File: src/rtl/div32_seq.sv
// div32_seq: iterative 32-bit restoring divider for RV32M DIV/DIVU/REM/REMU.
// One 33-bit trial subtract per clock and 32 iterations for the normal path.
// Divide-by-zero and signed overflow finish in a single edge.
// Optional feature macro DIV32_EARLY_OUT_EN: when the divisor magnitude is
// larger than the dividend magnitude, finish in a single edge as well.
module div32_seq #(
   parameter int XLEN  = 32,
   parameter int CNT_W = 6
) (
   input  logic            clk,
   input  logic            reset,
   input  logic            start,
   input  logic [1:0]      op,
   input  logic [XLEN-1:0] X,
   input  logic [XLEN-1:0] Y,
   output logic            busy,
   output logic            done,
   output logic [XLEN-1:0] result
);

   typedef enum logic [1:0] {
      IDLE = 2'd0,
      CALC = 2'd1,
      DONE = 2'd2
   } state_t;

   // Two's-complement negation when neg is set, pass-through otherwise.
   function automatic logic [31:0] cond_neg(input logic [31:0] v, input logic neg);
      logic [31:0] r;
      if (neg) begin
         r = ~v + 32'd1;
      end else begin
         r = v;
      end
      return r;
   endfunction

   state_t            state_r, state_s;
   logic [CNT_W-1:0]  cnt_r, cnt_s;
   logic [31:0]       rem_r, rem_s;
   logic [31:0]       quo_r, quo_s;
   logic [31:0]       dvs_r, dvs_s;
   logic              is_rem_r, is_rem_s;
   logic              neg_res_r, neg_res_s;
   logic              busy_r, busy_s;
   logic              done_r, done_s;
   logic [31:0]       result_r, result_s;

   logic              signed_op_s;
   logic              x_neg_s, y_neg_s;
   logic [31:0]       x_mag_s, y_mag_s;
   logic [32:0]       shifted_s;
   logic [32:0]       trial_s;
   logic [31:0]       rem_iter_s, quo_iter_s;
   logic              last_iter_s;

   // Operand magnitudes and one restoring-division step, evaluated every cycle.
   always_comb begin
      signed_op_s = ~op[0];
      x_neg_s     = signed_op_s & X[31];
      y_neg_s     = signed_op_s & Y[31];
      x_mag_s     = cond_neg(X, x_neg_s);
      y_mag_s     = cond_neg(Y, y_neg_s);
      // Shifted partial remainder can reach 33 bits; the difference always fits 32.
      shifted_s   = {rem_r, quo_r[31]};
      trial_s     = shifted_s - {1'b0, dvs_r};
      if (trial_s[32] == 1'b0) begin
         rem_iter_s = trial_s[31:0];
         quo_iter_s = {quo_r[30:0], 1'b1};
      end else begin
         rem_iter_s = shifted_s[31:0];
         quo_iter_s = {quo_r[30:0], 1'b0};
      end
      last_iter_s = (cnt_r == CNT_W'(XLEN - 1));
   end

   // Next-state, datapath and output decode for the IDLE/CALC/DONE sequencer.
   always_comb begin
      state_s   = state_r;
      cnt_s     = cnt_r;
      rem_s     = rem_r;
      quo_s     = quo_r;
      dvs_s     = dvs_r;
      is_rem_s  = is_rem_r;
      neg_res_s = neg_res_r;
      result_s  = result_r;
      case (state_r)
         IDLE: begin
            if (start) begin
               is_rem_s  = op[1];
               // Remainder follows the dividend sign; quotient is negative on sign mismatch.
               neg_res_s = op[1] ? x_neg_s : (x_neg_s ^ y_neg_s);
               if (Y == 32'd0) begin
                  state_s  = DONE;
                  result_s = op[1] ? X : 32'hFFFF_FFFF;
               end else if (signed_op_s && (X == 32'h8000_0000) && (Y == 32'hFFFF_FFFF)) begin
                  state_s  = DONE;
                  result_s = op[1] ? 32'd0 : 32'h8000_0000;
`ifdef DIV32_EARLY_OUT_EN
               end else if (y_mag_s > x_mag_s) begin
                  state_s  = DONE;
                  result_s = op[1] ? X : 32'd0;
`endif
               end else begin
                  state_s = CALC;
                  cnt_s   = {CNT_W{1'b0}};
                  rem_s   = 32'd0;
                  quo_s   = x_mag_s;
                  dvs_s   = y_mag_s;
               end
            end else begin
               state_s = IDLE;
            end
         end
         CALC: begin
            rem_s = rem_iter_s;
            quo_s = quo_iter_s;
            cnt_s = cnt_r + CNT_W'(1);
            if (last_iter_s) begin
               state_s  = DONE;
               result_s = is_rem_r ? cond_neg(rem_iter_s, neg_res_r)
                                   : cond_neg(quo_iter_s, neg_res_r);
            end else begin
               state_s = CALC;
            end
         end
         DONE: begin
            state_s = IDLE;
         end
         default: begin
            state_s = IDLE;
         end
      endcase
      busy_s = (state_s == CALC);
      done_s = (state_s == DONE);
   end

   // State, datapath and registered outputs with synchronous reset.
   always_ff @(posedge clk) begin
      if (reset) begin
         state_r   <= IDLE;
         cnt_r     <= {CNT_W{1'b0}};
         rem_r     <= 32'd0;
         quo_r     <= 32'd0;
         dvs_r     <= 32'd0;
         is_rem_r  <= 1'b0;
         neg_res_r <= 1'b0;
         busy_r    <= 1'b0;
         done_r    <= 1'b0;
         result_r  <= 32'd0;
      end else begin
         state_r   <= state_s;
         cnt_r     <= cnt_s;
         rem_r     <= rem_s;
         quo_r     <= quo_s;
         dvs_r     <= dvs_s;
         is_rem_r  <= is_rem_s;
         neg_res_r <= neg_res_s;
         busy_r    <= busy_s;
         done_r    <= done_s;
         result_r  <= result_s;
      end
   end

   assign busy   = busy_r;
   assign done   = done_r;
   assign result = result_r;

endmodule

File: config.mk
export PLATFORM = asap7
export DESIGN_NAME = div32_seq
export DESIGN_NICKNAME = d
export VERILOG_FILES = /design/src/rtl/div32_seq.sv
export SDC_FILE = /design/constraint.sdc
export NUM_CORES = 1
export LEC_CHECK = 0
export ABC_AREA = 1
export BUFFER_PORTS_ARGS = -buffer_cell BUFx2_ASAP7_75t_R
export CAP_MARGIN = 20
export CORE_ASPECT_RATIO = 0.5
export CORE_MARGIN = 0.5
export CORE_UTILIZATION = 35
export CORNER = TC
export CTS_CLUSTER_SIZE = 28
export DETAILED_ROUTE_END_ITERATION = 10
export HOLD_SLACK_MARGIN = 10.0
export SYNTH_ARGS = -nofsm -noshare
export SYNTH_HDL_FRONTEND = slang
export SYNTH_SLANG_ARGS = --single-unit
File: constraint.sdc
# times in ps, capacitances in fF
create_clock -name clk -period 570 [get_ports clk]
set_input_delay 114 -clock clk [delete_from_list [all_inputs] [get_ports clk]]
set_output_delay 114 -clock clk [all_outputs]
set_load 3 [all_outputs]
## After elaboration in Yosys (flattened, before gate mapping)

Index checks and enable logic that the tools add are counted.

| operators by class | value |
|---|---|
| bitwise operators | 10 |
| reduce and logical (&&, ||, !) cells | 9 |
| equality and inequality tests | 11 |
| $add $sub $neg | 6 |
| muxes and demuxes | 32 |

Operators by type and width:

| operator | count |
|---|---|
| 32-bit 2-to-1 mux | 18 |
| 32-bit case mux with 2 select lines | 3 |
| 32-bit by 1-bit adder with 32-bit output (second input constant) | 4 |
| 32-bit NOT | 4 |
| 32-bit == test (second input constant) | 2 |
| 33-bit by 32-bit subtractor with 33-bit output | 1 |
| 32-bit zero test | 1 |
| 6-bit 2-to-1 mux | 3 |
| 6-bit case mux with 2 select lines | 1 |
| 4-bit AND reduction | 3 |
| 2-bit 2-to-1 mux | 4 |
| 2-bit != test (second input constant) | 4 |
| 6-bit by 1-bit adder with 6-bit output (second input constant) | 1 |
| 6-bit by 5-bit == test with 1-bit output (second input constant) | 1 |
| 2-bit by 1-bit == test with 1-bit output (second input constant) | 2 |
| 2-bit case mux with 2 select lines | 1 |
| 3-bit != test (second input constant) | 1 |
| 1-bit NOT | 3 |
| 1-bit AND | 2 |
| 2-bit == test (second input constant) | 1 |
| 1-bit logical AND | 2 |
| 2-bit zero test | 1 |
| 1-bit 2-to-1 mux | 2 |
| 2-bit AND reduction | 1 |
| 2 further kinds | 2 |

| storage, ports and cells | value |
|---|---|
| flip-flop bits (word level) | 140 |
| input port bits | 69 |
| logic and storage cells | 78 |

## Longest topological paths before layout

| logic depth | value |
|---|---|
| depth in word-level cells | 8 |
| depth in mapped cells | 24 |
| depth with buffers taken out | 23 |

## Least setup slack after synthesis

OpenSTA, ideal clock, no wires.

| path | value |
|---|---|
| path kind | register to register |
| from | reg quo_r[31] |
| to | reg result_r[28], in the netlist result[28] |
| data arrival time | 553.6 ps |
| slack | -4.6 ps |
| buffers on the path | 1 |
| period minus slack after synthesis | 574.6 ps |
| library setup time | 21.0 ps |
| stages on the path, launching flop included | 23 |
| data required time | 549.0 ps |
| cell sequence | DFFHQNx1 > INVx1 > NOR2x1 > FAx1 > INVx1 > NOR2x1 > OAI21x1 > OAI21x1 > NAND2x1 > AOI21x1 > OAI21x1 > NAND2x2 > BUFx4f > AOI21x1 > NAND2x1 > NOR2x1 > AOI21x1 > NOR3x1 > NAND2x1 > INVx1 > NAND3x1 > AOI21x1 > OAI21x1 |

| on the way | value |
|---|---|
| cells in the longest elaborated chain, start to end | 8 |

RTL lines:

| item | line | RTL |
|---|---|---|
| start, declared | 41 | `logic [31:0] quo_r, quo_s;` |
| start signal, assigned | 155 | `quo_r <= quo_s;` |
| 33-bit by 32-bit subtractor with 33-bit output | 66 | `trial_s = shifted_s - {1'b0, dvs_r};` |
| 1-bit 2-to-1 mux / 32-bit 2-to-1 mux (equally long branches) | 67 | `if (trial_s[32] == 1'b0) begin` |
| 32-bit NOT | 31 | `r = ~v + 32'd1;` |
| 32-bit by 1-bit adder with 32-bit output | 31 |  |
| 32-bit 2-to-1 mux | 30 | `if (neg) begin` |
| 32-bit 2-to-1 mux * | 121 | `result_s = is_rem_r ? cond_neg(rem_iter_s, neg_res_r)` |
| 32-bit 2-to-1 mux * | 119 | `if (last_iter_s) begin` |
| 32-bit case mux with 2 select lines * | 87 | `case (state_r)` |
| end signal, assigned | 161 | `result_r <= result_s;` |
| end, declared | 47 | `logic [31:0] result_r, result_s;` |

Mark *: on every way between the ends. The rest lies on a longest branch, timed or not. The select of a mux whose other input is x is not followed.
A chain may end at the register's enable or synchronous reset.

## Worst setup path in the final report

| path | value |
|---|---|
| from | reg rem_r[11] |
| to | reg result_r[25], in the netlist result[25] |

| on the way | value |
|---|---|
| cells in the longest elaborated chain, start to end | 8 |

RTL lines:

| item | line | RTL |
|---|---|---|
| start, declared | 40 | `logic [31:0] rem_r, rem_s;` |
| start signal, assigned | 154 | `rem_r <= rem_s;` |
| 33-bit by 32-bit subtractor with 33-bit output | 66 |  |
| 1-bit 2-to-1 mux / 32-bit 2-to-1 mux (equally long branches) | 67 |  |
| 32-bit NOT | 31 |  |
| 32-bit by 1-bit adder with 32-bit output | 31 |  |
| 32-bit 2-to-1 mux | 30 |  |
| 32-bit 2-to-1 mux * | 121 |  |
| 32-bit 2-to-1 mux * | 119 |  |
| 32-bit case mux with 2 select lines * | 87 |  |

Marked as above.

==> run metrics <==
status completed; Hold Fails Final Rpt 0; syn nets 2103; Antenna Diode Count 0; Slew headroom 0.217; hold slack 53.2 ps; Die ar. 694 um^2; WS Path Type reg -> reg; crit path DAT 631 ps; hold path cells 1; Net Sw Frac 0.341; per-cell routed wire length 2.53 um; register area share after synthesis 0.180; CP Cell Sequence BUFx3 -> XOR2x2 -> NOR2x1 -> NAND2x1 -> OAI21x1 -> INVx1 -> AOI21x1 -> OAI21x1 -> NAND2x2 -> BUFx6f -> AOI21x1 -> NOR2x2 -> NAND2x2 -> OAI21x1 -> OAI21x1 -> BUFx3 -> NOR3x1 -> AOI21x1 -> AOI21x1 -> OAI21x1; Inserted Clock Buffers 17; synthesized cell area 224 um^2; Synth Instances 2033; Clock power frac 0.378; fin worst setup slack 4.46 ps; Skew-Pair Late Insertion Delay 83 ps; fin util 0.403; DRT antenna net count 0; final routed DRC violation total 0; max incr delay on CP 64 ps; CTS Root Cell BUFx8; overall power 0.00116 W; Routed M2 length 2390 um; most frequent CP cell OAI21x1; placed inst area 241 um^2; syn_area_per_cell 0.110 um^2; number of synthesized register bits 138; Total GRT Usage 0.104; critical path peak fanout 6; routed wl M3 3090 um; initial DRC count 261; most frequent cell after synthesis INVx1; CORE AREA 636 um^2; number of I/O pins 103; NumNets Final 2309; vias in the first global route 16200; depth of the CTS H-tree 4; Post-synth top cells INVx1, NAND2x1, AOI21x1; GRT Residual Overflow 0; Slowest-stage cell, CP DFFHQNx1; slew at the pin with the worst max-slew slack 251 ps; Tmin final 566 ps; M4 wire len 528 um; CP Capture Type flip-flop; number of distinct library cells after synthesis 36; worst-case vdd ir drop 2.26 mV; Comb pwr share 0.345; via count 18400; Area growth, synth to finish 14.4%; Ys Warns 1; hold_buf cts 0; Rows 66; Initial Util 0.352; Max Cap Violations 0; P_sw 0.000395 W; DR pass1 iterations 4; Leak Pwr 259 nW; Synth area leaders DFFHQNx1, AOI21x1, NAND2x1, NOR2x1, XOR2x2; Top FF cell, synth DFFHQNx1; crit start category flip-flop; pre-CTS setup slack -10.4 ps; class of the worst hold path reg -> reg; layout cell share with drive strength beyond 1 0.303; sequential power share 0.277; fin. max-slew vios 0; Synth top area share 0.180; Die Wd 36.8 um; Die H 18.9 um; pin count of the biggest net entering global routing 85; vias per std cell 7.60; Internal 0.000762 W; final setup skew 8.52 ps; Max Freq 1770 MHz; post-route design area 256 um^2; global-route wire length before repair 8920 um; post-synthesis async set-or-reset flop share 0; TritonCTS clock tree built; clock slew seen by the registers of the worst setup and hold paths 13 ps; IO Port Bufs 102; Yosys top cell by area DFFHQNx1; final setup fails 0; Clock Path Buffers 2; Crit path required time 635 ps; FF-to-FF path depth 20; pwr dens 4520 mW/mm^2; final WL 6120 um; clk sinks 138; crit share post-route 0.992; placer's final routability congestion estimate 0.609; unrepaired setup endpoints after global routing yes; dpl hpwl 4830 um
==> worst paths after layout <==
path                                 from         end  slack [ps]
worst min register to register  result[0]   result[0]          53
worst min-delay path            result[0]   result[0]          53
worst max register to register  rem_r[11]  result[25]           4
worst max-delay path            rem_r[11]  result[25]           4
==> sequential cells by signal, summed over array words and instances, names as in the netlist <==
register	count
dvs_r	32
quo_r	32
rem_r	32
result	32
cnt_r	6
state_r	2
is_rem_r	1
neg_res_r	1
==> metrics by stage <==
| stage | TNS, ps | cells |
|---|---|---|
| finish | 0 | 2418 |
| global placement | -68.9 | 2331 |
| detailed placement | -109 | 2331 |
| CTS | 0 | 2363 |
| floorplan | 0 | 2033 |
| global route | -97.6 | 2418 |
==> critical path, delay by kind of cell, from the launching register on <==
kind                   cells  cell delay [ps]
flip-flops                 1               64
XOR/XNOR                   1               36
AO/OA/AOI/OAI              9              204
AND/OR/NAND/NOR            6              134
buffers and inverters      4              105
==> power groups by stage <==
stage | clock network [W] | logic (W) | registers, W
floorplan | 0 | 0.000320 | 0.000325
global placement | 0 | 0.000386 | 0.000328
detailed placement | 0 | 0.000386 | 0.000329
CTS | 0.000438 | 0.000387 | 0.000321
global route | 0.000448 | 0.000415 | 0.000321
finish | 0.000437 | 0.000399 | 0.000321
==> cell families after synthesis <==
| kind of cell | count (synthesis) | share of synthesized area |
|---|---|---|
| adders and majority gates | 1 | 0.000912 |
| buffers and inverters | 369 | 0.0889 |
| and+or+nand+nor | 731 | 0.308 |
| AOI/OAI and AO/OA | 643 | 0.314 |
| xor gates and xnor gates | 151 | 0.108 |
| DFF | 138 | 0.180 |
==> routing by layer <==
layer	vias up	share of wire	GRT usage
M7	-	0	0
M6	0	0	0
M5	0	0.019	0.0157
M4	149	0.086	0.0215
M3	954	0.50	0.217
M2	10200	0.39	0.244
M1	7057	-	-
==> what timing repair did <==
item                       in CTS  in global routing
setup buffers                   0                 51
setup endpoints to repair       0                 21
gates resized for setup         0                 35
==> cell type report <==
cell class | count | area (um^2)
repair buffers | 292 | 26.0
fillers | 3221 | 380
inverters | 263 | 11.7
flip-flops and latches | 138 | 40.3
well taps | 166 | 4.84
multi-input cells | 1527 | 165
clock inverters | 8 | 0.758
clock buffers | 24 | 7.41
==> cells in the final DEF, fill, tap and decap left out, types with 31 or more instances in the layout <==
master    count
INVx1       248
AOI21x1     231
NAND2x1     228
NOR2x1      215
AO21x1      170
BUFx3       158
OAI21x1     137
DFFHQNx1    135
XOR2x2      114
BUFx2       101
AND2x2       82
OA21x2       60
AND3x1       49
NAND3x1      41
XNOR2x2      34
BUFx6f       32
AOI22x1      31
(Power assumes the default switching activity.)
